--- config.mk ---
export PLATFORM = ihp-sg13g2
export DESIGN_NAME = prach_ditfft3_bf2_p_flat
export DESIGN_NICKNAME = d
export VERILOG_FILES = /design/src/rtl/prach_ditfft3_bf2_p_if.sv /design/src/rtl/prach_ditfft3_bf2_p.sv /design/src/flat_wrapper.sv
export SDC_FILE = /design/constraint.sdc
export NUM_CORES = 1
export LEC_CHECK = 0
export ABC_AREA = 1
export BUFFER_PORTS_ARGS = -buffer_cell sg13g2_buf_2
export CAP_MARGIN = 5
export CORE_MARGIN = 25
export CORE_UTILIZATION = 59
export CTS_CLUSTER_SIZE = 6
export DETAILED_ROUTE_END_ITERATION = 12
export PLACE_DENSITY = 0.83
export SKIP_LAST_GASP = 1
export SYNTH_ARGS = -nofsm -noshare
export SYNTH_HDL_FRONTEND = slang
export SYNTH_SLANG_ARGS = --single-unit
export TNS_END_PERCENT = 1
--- constraint.sdc ---
create_clock -name clk -period 3.18 [get_ports clk]
set_clock_uncertainty 0.2 [all_clocks]
set_input_delay 0.159 -clock clk [delete_from_list [all_inputs] [get_ports clk]]
set_output_delay 0.159 -clock clk [all_outputs]
set_load 0.05 [all_outputs]
--- src/rtl/prach_ditfft3_bf2_p_if.sv ---
// Stream bundle for the radix-3 second-stage butterfly: input triplet samples
// with framing/direction controls, and delayed butterfly outputs with status pulses.
interface prach_ditfft3_bf2_p_if #(
    parameter int DW = 18
);
    logic                 dir;
    logic signed [DW-1:0] din_dr;
    logic signed [DW-1:0] din_di;
    logic                 din_dv;
    logic                 sync_in;
    logic signed [DW-1:0] dout_dr;
    logic signed [DW-1:0] dout_di;
    logic                 dout_dv;
    logic                 sync_out;
    logic                 err;
    logic                 sat;

    modport master (
        output dir, din_dr, din_di, din_dv, sync_in,
        input  dout_dr, dout_di, dout_dv, sync_out, err, sat
    );

    modport slave (
        input  dir, din_dr, din_di, din_dv, sync_in,
        output dout_dr, dout_di, dout_dv, sync_out, err, sat
    );
endinterface

--- src/rtl/prach_ditfft3_bf2_p.sv ---
// Radix-3 DIT second-stage butterfly: y0=s0+s1, y1=s0-s1/2, y2=+/-j*C*s2, 5-cycle latency.
// Define PRACH_BF3_SAT_EN to saturate outputs and drive sat; otherwise outputs wrap.
module prach_ditfft3_bf2_p #(
    parameter int DW = 18,
    parameter int CW = 18
) (
    input  logic                 clk,
    input  logic                 rst_n,
    prach_ditfft3_bf2_p_if.slave bus_io
);
    localparam int NS = 5;
    localparam int PW = DW + CW;
    localparam int EW = 2 * DW + 1;

    function automatic logic [63:0] isqrt64(input logic [63:0] n);
        logic [63:0] r;
        logic [63:0] t;
        r = 64'd0;
        for (int b = 31; b >= 0; b--) begin
            t = r | (64'd1 << b);
            if (t * t <= n) r = t;
            else            r = r;
        end
        return r;
    endfunction

    // round(sqrt(3)/2 * 2^(CW-2)) computed as round-half-up of isqrt(3 * 2^(2CW-4)) / 2
    localparam logic [63:0]   C2  = isqrt64(64'd3 << (2 * CW - 4));
    localparam logic [CW-1:0] C   = CW'((C2 + 64'd1) >> 1);
    localparam logic [PW-1:0] RND = {{(PW - 1){1'b0}}, 1'b1} << (CW - 3);

    function automatic logic [DW:0] sx(input logic [DW-1:0] v);
        return {v[DW-1], v};
    endfunction

    function automatic logic [DW:0] rnd(input logic [PW-1:0] p);
        logic [PW-1:0] t;
        t = p + RND;
        return t[CW-2 +: DW + 1];
    endfunction

    // Returns {clipped, value[DW-1:0]}
    function automatic logic [DW:0] narrow(input logic [DW:0] v);
`ifdef PRACH_BF3_SAT_EN
        if (v[DW] != v[DW-1]) return {1'b1, v[DW], {(DW - 1){~v[DW]}}};
        else                  return {1'b0, v[DW-1:0]};
`else
        return {1'b0, v[DW-1:0]};
`endif
    endfunction

    logic [1:0]    k_q, k_d, eff_k_s, squash_s;
    logic          err_s, dir_q;
    logic [DW-1:0] s0r_q, s0i_q;
    logic [NS-1:0] v_q, v_d, sy_q;
    logic [EW-1:0] dat_q [NS];
    logic [PW-1:0] pr_s, pi_s;
    logic [DW:0]   n0r_s, n0i_s, n1r_s, n1i_s, n2r_s, n2i_s, h_s;
    logic [EW-1:0] y0_e_s, ent0_s;
    logic          ld_y0_s;

    logic [DW-1:0] dout_dr_q, dout_di_q;
    logic          dout_dv_q, sync_out_q, err_q, sat_q;

    // Framing: effective phase of the current sample, next phase, and partial-triplet squash
    always_comb begin
        eff_k_s  = k_q;
        squash_s = 2'd0;
        err_s    = 1'b0;
        k_d      = k_q;
        if (bus_io.din_dv) begin
            if (bus_io.sync_in) begin
                eff_k_s  = 2'd0;
                squash_s = k_q;
                err_s    = (k_q != 2'd0);
            end else begin
                eff_k_s  = k_q;
            end
            k_d = (eff_k_s == 2'd2) ? 2'd0 : eff_k_s + 2'd1;
        end else begin
            squash_s = k_q;
            err_s    = (k_q != 2'd0);
            k_d      = 2'd0;
        end
        v_d = {v_q[NS-2:0], bus_io.din_dv};
        if (squash_s != 2'd0) v_d[1] = 1'b0;
        else                  v_d[1] = v_d[1];
        if (squash_s == 2'd2) v_d[2] = 1'b0;
        else                  v_d[2] = v_d[2];
    end

    // Butterfly arithmetic on the incoming sample (s1 or s2) and the held s0
    always_comb begin
        pr_s  = $signed({{CW{bus_io.din_dr[DW-1]}}, bus_io.din_dr}) * $signed({{DW{1'b0}}, C});
        pi_s  = $signed({{CW{bus_io.din_di[DW-1]}}, bus_io.din_di}) * $signed({{DW{1'b0}}, C});
        n0r_s = narrow(sx(s0r_q) + sx(bus_io.din_dr));
        n0i_s = narrow(sx(s0i_q) + sx(bus_io.din_di));
        h_s   = sx(bus_io.din_dr) + {{DW{1'b0}}, 1'b1};
        n1r_s = narrow(sx(s0r_q) - {h_s[DW], h_s[DW:1]});
        h_s   = sx(bus_io.din_di) + {{DW{1'b0}}, 1'b1};
        n1i_s = narrow(sx(s0i_q) - {h_s[DW], h_s[DW:1]});
        if (dir_q) begin
            n2r_s = narrow(rnd(pi_s));
            n2i_s = narrow(rnd(-pr_s));
        end else begin
            n2r_s = narrow(rnd(-pi_s));
            n2i_s = narrow(rnd(pr_s));
        end
        y0_e_s  = {n0r_s[DW] | n0i_s[DW], n0r_s[DW-1:0], n0i_s[DW-1:0]};
        ld_y0_s = bus_io.din_dv && (eff_k_s == 2'd1);
        case (eff_k_s)
            2'd1:    ent0_s = {n1r_s[DW] | n1i_s[DW], n1r_s[DW-1:0], n1i_s[DW-1:0]};
            2'd2:    ent0_s = {n2r_s[DW] | n2i_s[DW], n2r_s[DW-1:0], n2i_s[DW-1:0]};
            default: ent0_s = {EW{1'b0}};
        endcase
    end

    // Phase, s0/dir capture, slot pipeline (y0 back-filled into its own slot) and output register
    always_ff @(posedge clk or negedge rst_n) begin
        if (!rst_n) begin
            k_q        <= 2'd0;
            dir_q      <= 1'b0;
            s0r_q      <= {DW{1'b0}};
            s0i_q      <= {DW{1'b0}};
            v_q        <= {NS{1'b0}};
            sy_q       <= {NS{1'b0}};
            for (int i = 0; i < NS; i++) dat_q[i] <= {EW{1'b0}};
            dout_dr_q  <= {DW{1'b0}};
            dout_di_q  <= {DW{1'b0}};
            dout_dv_q  <= 1'b0;
            sync_out_q <= 1'b0;
            err_q      <= 1'b0;
            sat_q      <= 1'b0;
        end else begin
            k_q   <= k_d;
            err_q <= err_s;
            if (bus_io.din_dv && (eff_k_s == 2'd0)) begin
                s0r_q <= bus_io.din_dr;
                s0i_q <= bus_io.din_di;
                dir_q <= bus_io.dir;
            end
            v_q      <= v_d;
            sy_q     <= {sy_q[NS-2:0], bus_io.din_dv & bus_io.sync_in};
            dat_q[0] <= ent0_s;
            dat_q[1] <= ld_y0_s ? y0_e_s : dat_q[0];
            for (int i = 2; i < NS; i++) dat_q[i] <= dat_q[i-1];
            if (v_q[NS-1]) begin
                dout_dr_q  <= dat_q[NS-1][2*DW-1:DW];
                dout_di_q  <= dat_q[NS-1][DW-1:0];
                dout_dv_q  <= 1'b1;
                sync_out_q <= sy_q[NS-1];
                sat_q      <= dat_q[NS-1][2*DW];
            end else begin
                dout_dv_q  <= 1'b0;
                sync_out_q <= 1'b0;
                sat_q      <= 1'b0;
            end
        end
    end

    assign bus_io.dout_dr  = dout_dr_q;
    assign bus_io.dout_di  = dout_di_q;
    assign bus_io.dout_dv  = dout_dv_q;
    assign bus_io.sync_out = sync_out_q;
    assign bus_io.err      = err_q;
    assign bus_io.sat      = sat_q;
endmodule

--- src/flat_wrapper.sv ---
// flat-port wrapper written by rule: the top's interface ports become plain ports
module prach_ditfft3_bf2_p_flat 
#(
    parameter int DW = 18,
    parameter int CW = 18
)
  (clk, rst_n, bus_io_dir, bus_io_din_dr, bus_io_din_di, bus_io_din_dv, bus_io_sync_in, bus_io_dout_dr, bus_io_dout_di, bus_io_dout_dv, bus_io_sync_out, bus_io_err, bus_io_sat);
  prach_ditfft3_bf2_p_if #(.DW(DW)) bus_io_i ();
  input  logic clk;
  input  logic rst_n;
  input wire logic [$bits(bus_io_i.dir)-1:0] bus_io_dir;
  input wire logic [$bits(bus_io_i.din_dr)-1:0] bus_io_din_dr;
  input wire logic [$bits(bus_io_i.din_di)-1:0] bus_io_din_di;
  input wire logic [$bits(bus_io_i.din_dv)-1:0] bus_io_din_dv;
  input wire logic [$bits(bus_io_i.sync_in)-1:0] bus_io_sync_in;
  output wire logic [$bits(bus_io_i.dout_dr)-1:0] bus_io_dout_dr;
  output wire logic [$bits(bus_io_i.dout_di)-1:0] bus_io_dout_di;
  output wire logic [$bits(bus_io_i.dout_dv)-1:0] bus_io_dout_dv;
  output wire logic [$bits(bus_io_i.sync_out)-1:0] bus_io_sync_out;
  output wire logic [$bits(bus_io_i.err)-1:0] bus_io_err;
  output wire logic [$bits(bus_io_i.sat)-1:0] bus_io_sat;
  assign bus_io_i.dir = bus_io_dir;
  assign bus_io_i.din_dr = bus_io_din_dr;
  assign bus_io_i.din_di = bus_io_din_di;
  assign bus_io_i.din_dv = bus_io_din_dv;
  assign bus_io_i.sync_in = bus_io_sync_in;
  assign bus_io_dout_dr = bus_io_i.dout_dr;
  assign bus_io_dout_di = bus_io_i.dout_di;
  assign bus_io_dout_dv = bus_io_i.dout_dv;
  assign bus_io_sync_out = bus_io_i.sync_out;
  assign bus_io_err = bus_io_i.err;
  assign bus_io_sat = bus_io_i.sat;
  prach_ditfft3_bf2_p #(.DW(DW), .CW(CW)) u_core (.clk(clk), .rst_n(rst_n), .bus_io(bus_io_i));
endmodule
--- ihp-sg13g2_excerpts/config.mk ---
# Excerpt of ihp-sg13g2/config.mk
# The design's config.mk overrides what is set with ?=.
export DONT_USE_CELLS += \
sg13g2_lgcp_1 \
sg13g2_sighold \
sg13g2_slgcp_1 \
sg13g2_dfrbp_2
export IO_PLACER_V ?= Metal2
export IO_PLACER_H ?= Metal3
export CORE_MARGIN ?= 17.5
export PLACE_DENSITY ?= 0.65
export MIN_ROUTING_LAYER    ?= Metal2
export MAX_ROUTING_LAYER    ?= Metal5
--- ihp-sg13g2_excerpts/tech.lef ---
# Excerpt of ihp-sg13g2/lef/sg13g2_tech.lef
LAYER Metal2
  TYPE ROUTING ;
  DIRECTION VERTICAL ;
  PITCH 0.48 ;
  WIDTH 0.20 ;
END Metal2
LAYER Metal3
  TYPE ROUTING ;
  DIRECTION HORIZONTAL ;
  PITCH 0.42 ;
  WIDTH 0.20 ;
END Metal3
LAYER Metal4
  TYPE ROUTING ;
  DIRECTION VERTICAL ;
  PITCH 0.48 ;
  WIDTH 0.20 ;
END Metal4
LAYER Metal5
  TYPE ROUTING ;
  DIRECTION HORIZONTAL ;
  PITCH 0.42 ;
  WIDTH 0.20 ;
END Metal5
# Excerpt of ihp-sg13g2/lef/sg13g2_stdcell.lef
SITE CoreSite
  CLASS CORE ;
  SIZE 0.48 BY 3.78 ;
END CoreSite
--- ihp-sg13g2_excerpts/setRC.tcl ---
# Excerpt of ihp-sg13g2/setRC.tcl
# Resistance in kohm and capacitance in pF, per um of wire. Final timing uses extracted values instead.
set_layer_rc -layer Metal2 -resistance 2.53519E-03 -capacitance 1.69121E-04
set_layer_rc -layer Metal3 -resistance 1.54329E-03 -capacitance 1.82832E-04
set_layer_rc -layer Metal4 -resistance 6.31424E-04 -capacitance 1.66454E-04
set_layer_rc -layer Metal5 -resistance 6.84051E-04 -capacitance 8.57431E-05
set_wire_rc -signal -resistance 2.07259E-03 -capacitance 1.73072E-04
set_wire_rc -clock -resistance 2.48603E-03 -capacitance 1.44812E-04
--- ihp-sg13g2_excerpts/cells.lib ---
/* Parts of the Liberty data used for synthesis and timing (excerpt, values as in the source).
   Cells: for some kinds of gate, the type with the most instances after synthesis of the first run.
   Some cells of the worst setup path after synthesis of the first run are included. Some of that
   path's arcs have their delay table, with only the index points near the path's slews and loads.
   Where several tables fit an arc's edges, the slowest sets its delay; tables that set no delay on
   this path are left out. The other tables are samples, cut to their first index points. Everything
   else is left out. */
/* ihp-sg13g2/lib/sg13g2_stdcell_typ_1p20V_25C.lib */
library (sg13g2_stdcell_typ_1p20V_25C) {
  delay_model : table_lookup;
  capacitive_load_unit (1,pf);
  leakage_power_unit : "1pW";
  time_unit : "1ns";
  voltage_unit : "1V";
  nom_temperature : 25;
  nom_voltage : 1.2;
  operating_conditions (sg13g2_stdcell_typ_1p20V_25C) {
    process : 1;
    temperature : 25;
    voltage : 1.2;
  }
  power_lut_template (POWER_7x7ds1) {
    variable_1 : input_transition_time;
    variable_2 : total_output_net_capacitance;
  }
  lu_table_template (TIMING_DELAY_7x7ds1) {
    variable_1 : input_net_transition;
    variable_2 : total_output_net_capacitance;
  }
  cell (sg13g2_buf_4) {
    area : 14.5152;
    pin (X) {
      direction : "output";
      function : "A";
      max_capacitance : 1.2;
      timing () {
        related_pin : "A";
        timing_sense : positive_unate;
        timing_type : combinational;
        cell_fall (TIMING_DELAY_7x7ds1) {
          index_1 ("0.0186, 0.0966, 0.174");
          index_2 ("0.001, 0.0936");
          values ( \
            "0.0624446, 0.126646", \
            "0.0998451, 0.165055", \
            "0.124525, 0.191821" \
          );
        }
      }
    }
    pin (A) {
      direction : "input";
      capacitance : 0.00370215;
    }
  }
  cell (sg13g2_inv_1) {
    area : 5.4432;
    cell_leakage_power : 63.0032;
    pin (Y) {
      direction : "output";
      function : "!(A)";
      max_capacitance : 0.3;
    }
    pin (A) {
      direction : "input";
      capacitance : 0.00286745;
    }
  }
  cell (sg13g2_nand2_1) {
    area : 7.2576;
    cell_leakage_power : 81.2456;
    pin (Y) {
      direction : "output";
      function : "!(A*B)";
      max_capacitance : 0.3;
      internal_power () {
        related_pin : "B";
        rise_power (POWER_7x7ds1) {
          index_1 ("0.0186, 0.0966, 0.174");
          index_2 ("0.001, 0.0234");
          values ( \
            "0.00191815, 0.00206323", \
            "0.00176814, 0.00192937", \
            "0.00188254, 0.00186873" \
          );
        }
      }
    }
    pin (A) {
      direction : "input";
      capacitance : 0.00288593;
    }
    pin (B) {
      direction : "input";
      capacitance : 0.00297812;
    }
  }
  cell (sg13g2_nand2_2) {
    area : 10.8864;
    pin (Y) {
      direction : "output";
      function : "!(A*B)";
      max_capacitance : 0.6;
      timing () {
        related_pin : "B";
        timing_sense : negative_unate;
        timing_type : combinational;
        cell_fall (TIMING_DELAY_7x7ds1) {
          index_1 ("0.0186, 0.0966, 0.174, 0.3294");
          index_2 ("0.001, 0.0468");
          values ( \
            "0.0335398, 0.133185", \
            "0.0573555, 0.170153", \
            "0.0707263, 0.201703", \
            "0.0874377, 0.253501" \
          );
        }
      }
    }
    pin (A) {
      direction : "input";
      capacitance : 0.00559162;
    }
    pin (B) {
      direction : "input";
      capacitance : 0.00571313;
    }
  }
  cell (sg13g2_nor2_1) {
    area : 7.2576;
    cell_leakage_power : 82.9235;
    pin (Y) {
      direction : "output";
      function : "!(A+B)";
      max_capacitance : 0.3;
    }
    pin (A) {
      direction : "input";
      capacitance : 0.00304068;
    }
    pin (B) {
      direction : "input";
      capacitance : 0.00291906;
    }
  }
  cell (sg13g2_nor2_2) {
    area : 10.8864;
    pin (Y) {
      direction : "output";
      function : "!(A+B)";
      max_capacitance : 0.3;
      timing () {
        related_pin : "B";
        timing_sense : negative_unate;
        timing_type : combinational;
        cell_rise (TIMING_DELAY_7x7ds1) {
          index_1 ("0.0186, 0.0966, 0.174, 0.3294");
          index_2 ("0.001, 0.0234");
          values ( \
            "0.0310609, 0.0993172", \
            "0.0515849, 0.133242", \
            "0.062146, 0.161613", \
            "0.0767924, 0.204997" \
          );
        }
      }
    }
    pin (A) {
      direction : "input";
      capacitance : 0.00580332;
    }
    pin (B) {
      direction : "input";
      capacitance : 0.00560432;
    }
  }
  cell (sg13g2_xnor2_1) {
    area : 14.5152;
    cell_leakage_power : 194.767;
    pin (Y) {
      direction : "output";
      function : "!(A^B)";
      max_capacitance : 0.3;
      internal_power () {
        related_pin : "B";
        rise_power (POWER_7x7ds1) {
          index_1 ("0.0186, 0.0966, 0.174");
          index_2 ("0.001, 0.0234");
          values ( \
            "0.00795466, 0.0079216", \
            "0.00761747, 0.00777512", \
            "0.00762305, 0.00778906" \
          );
        }
      }
    }
    pin (A) {
      direction : "input";
      capacitance : 0.00562179;
    }
    pin (B) {
      direction : "input";
      capacitance : 0.00508831;
    }
  }
  cell (sg13g2_xor2_1) {
    area : 14.5152;
    pin (X) {
      direction : "output";
      function : "(A^B)";
      max_capacitance : 0.3;
      timing () {
        related_pin : "B";
        timing_sense : positive_unate;
        timing_type : combinational;
        when : "!A";
        cell_rise (TIMING_DELAY_7x7ds1) {
          index_1 ("0.0186, 0.0966, 0.174");
          index_2 ("0.001, 0.0234");
          values ( \
            "0.0748588, 0.203347", \
            "0.106176, 0.236836", \
            "0.127468, 0.258204" \
          );
        }
      }
    }
    pin (A) {
      direction : "input";
      capacitance : 0.00574527;
    }
    pin (B) {
      direction : "input";
      capacitance : 0.00513561;
    }
  }
}
The excerpt's cells in the synthesized netlist of the first run
Cells by type: nand2_1 (count 1105, total area 8019.6 µm²); inv_1 (count 497, total area 2705.3 µm²); xnor2_1 (count 428, total area 6212.5 µm²); nor2_1 (count 375, total area 2721.6 µm²); nand2_2 (count 151, total area 1643.8 µm²); xor2_1 (count 92, total area 1335.4 µm²); nor2_2 (count 32, total area 348.4 µm²); buf_4 (count 29, total area 420.9 µm²); other types (29) (count 1898, total area 29536.1 µm²); total (count 4607, total area 52943.7 µm²).

Worst setup path after synthesis of the first run, arc by arc
No wires, ideal clock.

Path kind: in2reg. Arrival at the input port: 0.1590 ns.

Arcs: buf_8 (timing arc A to X, transitions rise to rise, input slew 0.0000 ns, load 0.0363 pF, arc delay 0.0606 ns); buf_16 (timing arc A to X, transitions rise to rise, input slew 0.0306 ns, load 0.0414 pF, arc delay 0.0698 ns); xor2_1 (timing arc A to X, transitions rise to rise, input slew 0.0248 ns, load 0.0178 pF, arc delay 0.1751 ns); nand2_2 (timing arc B to Y, transitions rise to fall, input slew 0.1735 ns, load 0.0172 pF, arc delay 0.1170 ns); nand2_1 (timing arc A to Y, transitions fall to rise, input slew 0.0786 ns, load 0.0051 pF, arc delay 0.0537 ns); xnor2_1 (timing arc B to Y, transitions rise to rise, input slew 0.0428 ns, load 0.0080 pF, arc delay 0.0992 ns); xnor2_1 (timing arc B to Y, transitions rise to rise, input slew 0.1009 ns, load 0.0076 pF, arc delay 0.1216 ns); xor2_1 (timing arc B to X, transitions rise to rise, input slew 0.1028 ns, load 0.0081 pF, arc delay 0.1496 ns); xor2_1 (timing arc B to X, transitions rise to rise, input slew 0.0977 ns, load 0.0132 pF, arc delay 0.1780 ns); xor2_1 (timing arc B to X, transitions rise to rise, input slew 0.1409 ns, load 0.0080 pF, arc delay 0.1594 ns); xnor2_1 (timing arc B to Y, transitions rise to rise, input slew 0.0980 ns, load 0.0086 pF, arc delay 0.1240 ns); nand2_2 (timing arc A to Y, transitions rise to fall, input slew 0.1102 ns, load 0.0059 pF, arc delay 0.0641 ns); [... 10 more ...]; nand3_1 (timing arc B to Y, transitions rise to fall, input slew 0.0614 ns, load 0.0026 pF, arc delay 0.0774 ns); buf_2 (timing arc A to X, transitions fall to fall, input slew 0.0546 ns, load 0.0145 pF, arc delay 0.0961 ns); nor2_2 (timing arc B to Y, transitions fall to rise, input slew 0.0363 ns, load 0.0062 pF, arc delay 0.0523 ns); nand3_1 (timing arc B to Y, transitions rise to fall, input slew 0.0482 ns, load 0.0115 pF, arc delay 0.1278 ns); nor2_2 (timing arc B to Y, transitions fall to rise, input slew 0.1249 ns, load 0.0088 pF, arc delay 0.0859 ns); nand4_1 (timing arc A to Y, transitions rise to fall, input slew 0.0715 ns, load 0.0036 pF, arc delay 0.0958 ns); buf_4 (timing arc A to X, transitions fall to fall, input slew 0.0856 ns, load 0.0144 pF, arc delay 0.1040 ns); nor3_1 (timing arc B to Y, transitions fall to rise, input slew 0.0283 ns, load 0.0030 pF, arc delay 0.0922 ns); nor2_1 (timing arc B to Y, transitions rise to fall, input slew 0.0795 ns, load 0.0028 pF, arc delay 0.0444 ns); nand2_1 (timing arc A to Y, transitions fall to rise, input slew 0.0368 ns, load 0.0060 pF, arc delay 0.0429 ns); nand2_2 (timing arc B to Y, transitions rise to fall, input slew 0.0402 ns, load 0.0028 pF, arc delay 0.0443 ns); nand2_1 (timing arc A to Y, transitions fall to rise, input slew 0.0327 ns, load 0.0014 pF, arc delay 0.0278 ns).

Arrival time: 3.1167 ns. Required time: 2.8614 ns. Path slack: -0.2553 ns.

==> impl_metrics.csv, run 1 <==
group,metric,value,unit
timing,finalSetupViolations,40,
yosys,synth_common_cells,"nand2_1, inv_1, xnor2_1",
yosys,synthesis.nets,4648,
worst_hold_path,hold_path.class,"flop to flop",
finish,area_delta_synth_final,28.3,%
placement,placed_cells,5792,
yosys,synth.most_common_cell,"nand2_1",
floorplanning,io_pins,81,
timing,fanout_violations,0,
yosys,synth_comb_area_leader,"simple AND/OR/NAND/NOR gates",
detailed_routing,detail_route.vias_per_cell,5.94,
worst_setup_path,ff2ff_setup_slack,-460,ps
yosys,synth-compound-area-share,9.96,%
clock_network,clkSinkCount,268,
yosys,syn_area,52900,sq um
finish,num_antenna_cells,0,
timing,final-hold-violation-count,8,
timing,rsz0062_at_grt,"true",
yosys,synth_top_area_cell,"dfrbpq_1",
timing,slew_viol_final,0,
yosys,synth_ff_type,"dfrbpq_1",
yosys,synth-xor-area-share,14.3,%
yosys,ys_seq_area_share,24.8,%
worst_setup_path,cpMostUsedCell,"buf_1",
worst_setup_path,crit_arrival,4060,ps
worst_setup_path,end_kind,"flop",
yosys,synth_top_area_share,24.8,%
floorplanning,initial_utilization,60.0,%
floorplanning,tap_cells,0,
detailed_routing,first_pass_iters,5,
finish,fin_cells,6171,
finish,final_layout_size_suffix_gt1_share,12.6,%
yosys,synth.avg_cell_area,11.5,sq um
timing,timing.fmax,243,MHz
yosys,ys_types,37,
finish,fin_util,77.1,%
yosys,synth_warnings,1,
floorplanning,dieArea,122000,sq um
timing,tns,-21410,ps
timing,worst_slack,-940,ps
detailed_routing,remaining_drc_errors,0,
global_routing,antenna_found_initial,4,
placement,gp_congestion,0.519,
run_status,violations,"negative hold slack, negative setup slack",
detailed_routing,drt_iter0_drc,3341,
worst_setup_path,worst_path_max_delay_cell,"nand3_1",
timing,min_period_over_period,130,%
clock_network,cts.clk_slew.worst_paths,20,ps
yosys,synth_mux_area_share,1.44,%
floorplanning,core_area,88200,sq um
detailed_routing,post_drt_wl_per_cell,23.4,um
timing,tightest_slew,532,ps
timing,relSlewSlack,78.8,%
worst_setup_path,worstSetupPathType,"primary input to flop",
yosys,yosys-top-cells-area,"dfrbpq_1, nand2_1, xnor2_1, nand3_1, a21oi_1",
global_routing,grt_first_pass_wirelength,207000,um
floorplanning,dieHeight,350,um
clock_network,cts_tree,"done",
placement,hpwl,98700,um
clock_network,htree_num_levels,3,
clock_network,cts.path.max_buffers,3,
flow_run,drv_cap,0,
timing,min_period,4120,ps
finish,final_nets,6210,
pwr,powerDensity,477,nW/um^2
global_routing,grt_overflow_total,0,
detailed_routing,antenna_left,0,
global_routing,grt_use_total,13.9,%
detailed_routing,wirelength,144000,um
clock_network,cts-buffers-inserted,54,
worst_setup_path,worstPathMaxFanout,7,
clock_network,cts_root_buf,"buf_16",
pwr,p_leak,1.83,uW
global_routing,grt_max_degree,9,
finish,n_fill_cell,3694,
yosys,postSynthRegisterBits,268,
timing,hold_ws,-8.12,ps
global_routing,grt_pass1_vias,32100,
yosys,synthSimpleGateAreaFrac,38.1,%
worst_setup_path,crit_required,3120,ps
floorplanning,die_x,350,um
yosys,synthCells,4607,
clock_network,clock_latency,270,ps
worst_setup_path,path_delay_family,"simple AND/OR/NAND/NOR gates",
pwr,ir_worst_vdd,52.6,mV
worst_setup_path,crit_buf_inv,21,
detailed_routing,num_vias,36700,
run_status,status,"finished with violations",
worst_setup_path,critPathMaxStageDelay,210,ps
placement,dp_slack,-738,ps
placement,port_buffers,79,
floorplanning,rows,78,
worst_setup_path,start_kind,"primary input",
==> sequential cells by signal (all words and copies together) (netlist names) <==
name                    count
u_core.sy_q                 5
u_core.dat_q              180
u_core.v_q                  5
u_core.s0r_q               18
u_core.bus_io.dout_dv       1
u_core.s0i_q               18
u_core.k_q                  2
u_core.bus_io.err           1
u_core.bus_io.sync_out      1
u_core.bus_io.dout_dr      18
u_core.dir_q                1
u_core.bus_io.dout_di      18
==> cell families after synthesis <==
group,count (synthesis)
muxes,42
other,1
AOI/OAI and AO/OA,556
DFF,268
buffers and inverters,757
xor gates and xnor gates,520
and+or+nand+nor,2463
==> worst reg2reg max path: cells and delay by family, from the launching register on <==
family	cells	stage delay (ps)
AOI/OAI and AO/OA	13	1700
xor gates and xnor gates	2	290
buffers and inverters	6	410
DFF	1	200
and+or+nand+nor	8	690
==> repair_timing <==
action,4_1_cts,5_1_grt
resized for setup,149,145
hold buffers,77,2
pin swaps,181,236
hold endpoints to repair,79,3
setup buffers,134,113
endpoints found under the setup margin,35,44
==> area by class of cell <==
cell class	count	area, sq um	area share [%]
Tie cell	1	7.26	0.0107
Inverter	540	3050	4.49
Multi-Input combinational cell	3581	34700	51.0
Clock inverter	1	7.26	0.0107
Sequential cell	268	13100	19.3
Clock buffer	57	2590	3.80
Timing Repair Buffer	1723	14500	21.4
==> metrics by stage <==
stage / instance area, sq um / hold slack (ps) / power, uW
after floorplan: 53000 / -16.4 / 18600
after global placement: 60800 / -16.2 / 24100
after detailed placement: 60800 / -15.8 / 24800
after CTS: 66400 / 0.185 / 30200
after global routing: 68000 / -7.82 / 34500
final: 68000 / -8.12 / 32400
==> metal layers <==
layer	track usage (%)	up-vias	wire (um)
Metal1	-	17700	-
Metal5	0	-	251
Metal2	35.8	16100	68600
Metal4	2.16	61	21600
Metal3	19.3	2802	53600
==> final timing paths <==
path / start / endpoint / cells past startpoint
setup / recovery: bus_io_din_di[3] / u_core.dat_q[168] / 44
hold / removal: u_core.dat_q[54] / u_core.dat_q[17] / 0
setup reg to reg: u_core.s0i_q[1] / u_core.dat_q[127] / 29
hold reg to reg: u_core.dat_q[54] / u_core.dat_q[17] / 0
max in group asynchronous: rst_n / u_core.dat_q[169] / 6
min in group asynchronous: rst_n / u_core.dat_q[17] / 2
==> report_power, final <==
part,total (uW),switching (uW),internal [uW]
Combinational,22500,13100,9330
Sequential,6100,276,5830
Clock,3820,1210,2600
Total,32400,14600,17800
==> placed cells by master, fill, tap and decap left out, drive strengths merged <==
master / count
and2: 21
mux2: 42
o21ai: 155
xnor2: 428
nand4: 13
nor2: 407
dfrbpq: 268
nand3: 423
nor4: 2
a221oi: 1
a21oi: 367
inv: 541
nand3b: 21
and3: 1
a21o: 19
tielo: 1
buf: 1701
xor2: 92
a22oi: 14
dlygate4sd3: 79
nor2b: 100
nand2b: 187
nor3: 25
nand2: 1256
or2: 7
Note: power is estimated with default switching activity, not from simulation.
==> run 2, diff against run 1 <==
- CORE_UTILIZATION: 59 -> 60
- PLACE_DENSITY: 0.83 -> 0.81
- clock period: 3.18 -> 5.2 ns (I/O delays scaled with it)
==> run 2 against run 1 <==
  * The flow finishes with violations (negative hold slack)
  * Sequential share of layout area grew 4.3 points
  * Sequential cell count did not move
  * First-iteration DRC count decreased by 49%
  * Worst setup slack gained 1500 ps
  * Wire length down 25%
  * Critical endpoint is now u_core.dat_q[177]
  * Global-route usage shrank 2.6 points
  * Via count shrank 22%
  * Die area decreased by 1.4%
  * Worst hold slack worse by 1.3 ps
  * Cell count decreased by 23%
  * Largest power group unchanged
==> impl_metrics.csv, run 2 (synthesized netlist as in run 1, its figures left out) <==
group,metric,value,unit
run_status,status,"finished with violations",
run_status,violations,"negative hold slack",
finish,final_common_cell,"nand2_1",
detailed_routing,post_drt_wl_per_cell,22.7,um
finish,area_delta_synth_final,5.06,%
clock_network,post_cts_resized,0,
finish,final_nets,4786,
timing,fanout_violations,0,
timing,min_period,4630,ps
global_routing,grt_first_pass_wirelength,168000,um
clock_network,cts-buffers-inserted,54,
global_routing,grt_pass1_vias,26800,
pwr,p_leak,2.29,uW
floorplanning,core_area,87300,sq um
worst_setup_path,cpMostUsedCell,"nand2_1",
timing,tightest_slew,619,ps
pwr,powerDensity,282,nW/um^2
pwr,ir_worst_vdd,55.9,mV
detailed_routing,wl_metal2,56100,um
finish,final_cell_mix,"nand2_1, inv_1, xnor2_1",
detailed_routing,num_vias,28500,
detailed_routing,detail_route.vias_per_cell,6.01,
floorplanning,io_pins,81,
floorplanning,dieArea,120000,sq um
finish,final_layout_size_suffix_gt1_share,8.51,%
timing,final-hold-violation-count,6,
detailed_routing,first_pass_iters,5,
worst_setup_path,worst_path_max_delay_cell,"dlygate4sd3_1",
detailed_routing,remaining_drc_errors,0,
detailed_routing,drt_iter0_drc,1700,
clock_network,cts.path.max_buffers,3,
timing,timing.fmax,216,MHz
floorplanning,rows,78,
timing,rsz0062_at_grt,"false",
finish,regMostFlops,"u_core.dat_q",
worst_setup_path,start_kind,"primary input",
clock_network,cts_tree,"done",
clock_network,cts_setup_buffers,0,
timing,hold_ws,-9.40,ps
detailed_routing,top_layer,"Metal5",
timing,tns,0,ps
global_routing,antenna_found_initial,0,
floorplanning,initial_utilization,60.6,%
clock_network,clock_latency,280,ps
clock_network,cts.clk_slew.worst_paths,20,ps
clock_network,postCtsHoldBufs,81,
floorplanning,tap_cells,0,
global_routing,grt_overflow_total,0,
worst_setup_path,end_kind,"flop",
placement,port_buffers,79,
finish,largest_reg_flops,180,
worst_setup_path,worstSetupPathType,"primary input to flop",
timing,min_period_over_period,89.1,%
timing,slew_viol_final,0,
timing,finalSetupViolations,0,
flow_run,drv_cap,0,
worst_setup_path,worstPathMaxFanout,6,
clock_network,htree_num_levels,3,
pwr,finalPower,15700,uW
placement,hpwl,85000,um
global_routing,grt_use_total,11.3,%
worst_setup_path,crit_required,5150,ps
global_routing,grt_max_degree,9,
worst_setup_path,critPathMaxStageDelay,380,ps
clock_network,clkSinkCount,268,
finish,fin_util,63.7,%
worst_setup_path,crit_arrival,4580,ps
detailed_routing,metal4WireLength,5580,um
detailed_routing,antenna_left,0,
detailed_routing,metal3_length,46100,um
floorplanning,die_x,347,um
worst_hold_path,hold_path.class,"flop to flop",
placement,gp_congestion,0.501,
clock_network,cts_root_buf,"buf_16",
floorplanning,dieHeight,347,um
detailed_routing,wirelength,108000,um
timing,relSlewSlack,75.3,%
==> run 2: through the flow <==
step           instances  setup slack [ps]  cell area [sq um]
3_3_place_gp        4604               782              51600
2_1_floorplan       4607              1660              52900
4_1_cts             4743               634              55500
5_1_grt             4747               190              55600
6_report            4749               568              55600
3_5_place_dp        4604               698              51600
==> run 2: report_power, final <==
group	switching [uW]	internal, uW
clock	736	1590
sequential	148	3560
combinational	6190	3460
==> run 2: routing by layer <==
metal | GRT usage, % | up-vias
Metal1 | - | 14800
Metal2 | 28.2 | 12800
Metal3 | 17.7 | 859
Metal4 | 0.313 | 23
Metal5 | 0 | -
==> run 2: critical path, delay by kind of cell <==
family | cells | cell delay (ps)
XOR/XNOR | 3 | 490
AO/OA/AOI/OAI | 4 | 510
AND/OR/NAND/NOR | 18 | 2180
buffers and inverters | 8 | 1110
==> run 2: path summary, 6_finish.rpt <==
| check | slack [ps] | from | cells after the start | to |
|---|---|---|---|---|
| max in group asynchronous | 2960 | rst_n | 9 | u_core.dat_q[108] |
| worst max register to register | 1630 | u_core.s0i_q[1] | 29 | u_core.dat_q[128] |
| worst max-delay path | 570 | bus_io_din_di[16] | 33 | u_core.dat_q[177] |
| min in group asynchronous | 400 | rst_n | 2 | u_core.bus_io.dout_di[15] |
| worst min register to register | -9 | u_core.dat_q[104] | 0 | u_core.dat_q[67] |
| worst min-delay path | -9 | u_core.dat_q[104] | 0 | u_core.dat_q[67] |
==> run 2: area by class of cell <==
| cell class | instances | area (sq um) |
|---|---|---|
| clock buffer | 57 | 2590 |
| antenna | 2 | 10.9 |
| inverter | 540 | 3040 |
| clock inverter | 1 | 7.26 |
| sequential | 268 | 13100 |
| timing repair buffer | 299 | 3090 |
| multi-input combinational | 3581 | 33800 |
| tie | 1 | 7.26 |
| fill | 4720 | 31700 |
==> run 3, diff against run 2 <==
- HOLD_SLACK_MARGIN: default -> 0.05
==> run 3 against run 2 <==
  * The flow now finishes without violations
  * First-iteration DRC count rose by 1.8%
  * Core utilization rose by 0.71 points
  * Sequential cell count did not move
==> impl_metrics.csv, run 3 (synthesized netlist as in run 1, its figures left out) <==
group,metric,value,unit
worst_hold_path,min_from,"u_core.v_q[1]",
worst_setup_path,r2r_start,"u_core.s0i_q[1]",
timing,fanout_violations,0,
worst_setup_path,end_kind,"flop",
clock_network,cts.path.max_buffers,3,
pwr,p_sw,7130,uW
clock_network,clkSinkCount,268,
clock_network,cts_tree,"done",
clock_network,cts.clk_slew.worst_paths,20,ps
finish,largest_reg_flops,180,
pwr,seq_power_share,23.5,%
detailed_routing,metal3_length,46500,um
finish,regArea,13100,sq um
floorplanning,dieHeight,347,um
timing,min_period_over_period,90.9,%
clock_network,cts_setup_buffers,0,
placement,port_buffers,79,
finish,area_delta_synth_final,6.23,%
worst_setup_path,crit_buf_inv,3,
worst_setup_path,worstPathMaxFanout,7,
clock_network,cts_root_buf,"buf_16",
finish,final_cell_mix,"nand2_1, inv_1, xnor2_1",
finish,regMostFlops,"u_core.dat_q",
timing,slew_viol_final,0,
floorplanning,io_pins,81,
clock_network,htree_num_levels,3,
timing,tns,0,ps
timing,min_period,4730,ps
pwr,intPower,8690,uW
clock_network,cts-buffers-inserted,54,
floorplanning,initial_utilization,60.6,%
detailed_routing,antenna_left,0,
timing,tightest_slew,611,ps
pwr,ir_worst_vdd,55.5,mV
global_routing,grt_pass1_vias,27100,
detailed_routing,num_vias,28900,
timing,rsz0062_at_grt,"false",
timing,timing.fmax,211,MHz
pwr,p_comb_share,61.8,%
finish,multi_input_area,33800,sq um
placement,gp_congestion,0.501,
timing,relSlewSlack,75.6,%
worst_setup_path,critPathMaxStageDelay,340,ps
placement,placed_cells,4604,
finish,final_layout_size_suffix_gt1_share,8.44,%
worst_setup_path,worstSetupPathType,"primary input to flop",
worst_hold_path,hold_path.class,"flop to flop",
global_routing,antenna_found_initial,0,
floorplanning,dieArea,120000,sq um
run_status,status,"complete, no violations",
worst_setup_path,worst_path_max_delay_cell,"dlygate4sd3_1",
detailed_routing,post_drt_wl_per_cell,23.0,um
placement,hpwl,85000,um
pwr,p_sw_share,45.1,%
detailed_routing,wirelength,110000,um
pwr,p_leak,2.27,uW
global_routing,grt_use_total,11.5,%
pwr,p_clk_share,14.7,%
detailed_routing,remaining_drc_errors,0,
timing,finalSetupViolations,0,
detailed_routing,wl_metal2,57100,um
finish,final_common_cell,"nand2_1",
worst_setup_path,ff2ff_setup_slack,1710,ps
finish,final_nets,4824,
finish,fin_cells,4787,
timing,final-hold-violation-count,0,
worst_setup_path,crit_required,5140,ps
detailed_routing,detail_route.vias_per_cell,6.03,
worst_setup_path,cpMostUsedCell,"nand2_1",
global_routing,grt_max_degree,9,
worst_setup_path,start_kind,"primary input",
floorplanning,tap_cells,0,
flow_run,drv_cap,0,
floorplanning,rows,78,
finish,n_fill_cell,4690,
clock_network,clock_latency,280,ps
worst_setup_path,startpoint,"bus_io_din_di[5]",
worst_setup_path,path_delay_family,"simple AND/OR/NAND/NOR gates",
pwr,powerDensity,281,nW/um^2
detailed_routing,metal4WireLength,6420,um
global_routing,grt_overflow_total,0,
detailed_routing,first_pass_iters,5,
floorplanning,core_area,87300,sq um
global_routing,grt_first_pass_wirelength,172000,um
worst_setup_path,crit_arrival,4670,ps
detailed_routing,drt_iter0_drc,1731,
floorplanning,die_x,347,um
finish,fin_util,64.4,%
run 3: path summary, 6_finish.rpt:
kind,end,depth (start not counted)
min in group asynchronous,u_core.bus_io.dout_di[15],2
worst min-delay path,u_core.v_q[2],2
worst max register to register,u_core.dat_q[128],29
worst max-delay path,u_core.dat_q[182],35
worst min register to register,u_core.v_q[2],2
max in group asynchronous,u_core.dat_q[106],9
run 3: stage by stage:
step | total power [uW] | hold WS [ps] | worst slack, ps | instance area [sq um]
after CTS | 15600 | 54.0 | 605 | 56200
after global routing | 17000 | 93.4 | 129 | 56200
after global placement | 12700 | -16.3 | 782 | 51600
final | 15800 | 80.9 | 471 | 56200
after floorplan | 11400 | -16.4 | 1660 | 52900
after detailed placement | 12900 | -15.8 | 698 | 51600
run 3: tightest hold or removal path, stage by stage (launching register included):
cell      delay, ps
dfrbpq_1        160
inv_1            30
a21oi_1          40
run 3: layer usage:
metal	GRT usage (%)	share of wire, %	up-vias
Metal4	0.424	5.8	16
Metal3	17.9	42	931
Metal1	-	-	14900
Metal5	0	0.14	-
Metal2	29.0	52	13000
run 3: power groups by stage:
stage | clock, uW | combinational (uW) | sequential (uW)
floorplan | 0 | 7520 | 3830
global placement | 0 | 9040 | 3680
detailed placement | 0 | 9230 | 3700
CTS | 2300 | 9590 | 3690
global route | 2410 | 10800 | 3750
finish | 2330 | 9780 | 3720
run 3: timing repair:
| item | 4_1_cts | 5_1_grt |
|---|---|---|
| endpoints found under the setup margin | 0 | 0 |
| resized for setup | 0 | 0 |
| endpoints found under the hold margin | 125 | 1 |
| hold buffers | 122 | 1 |
run 3: cell type report:
cell class / count / area share, %
timing repair buffer: 337 / 6.60
antenna: 2 / 0.0194
clock inverter: 1 / 0.0129
inverter: 540 / 5.40
sequential: 268 / 23.3
clock buffer: 57 / 4.60
tie: 1 / 0.0129
multi-input combinational: 3581 / 60.0
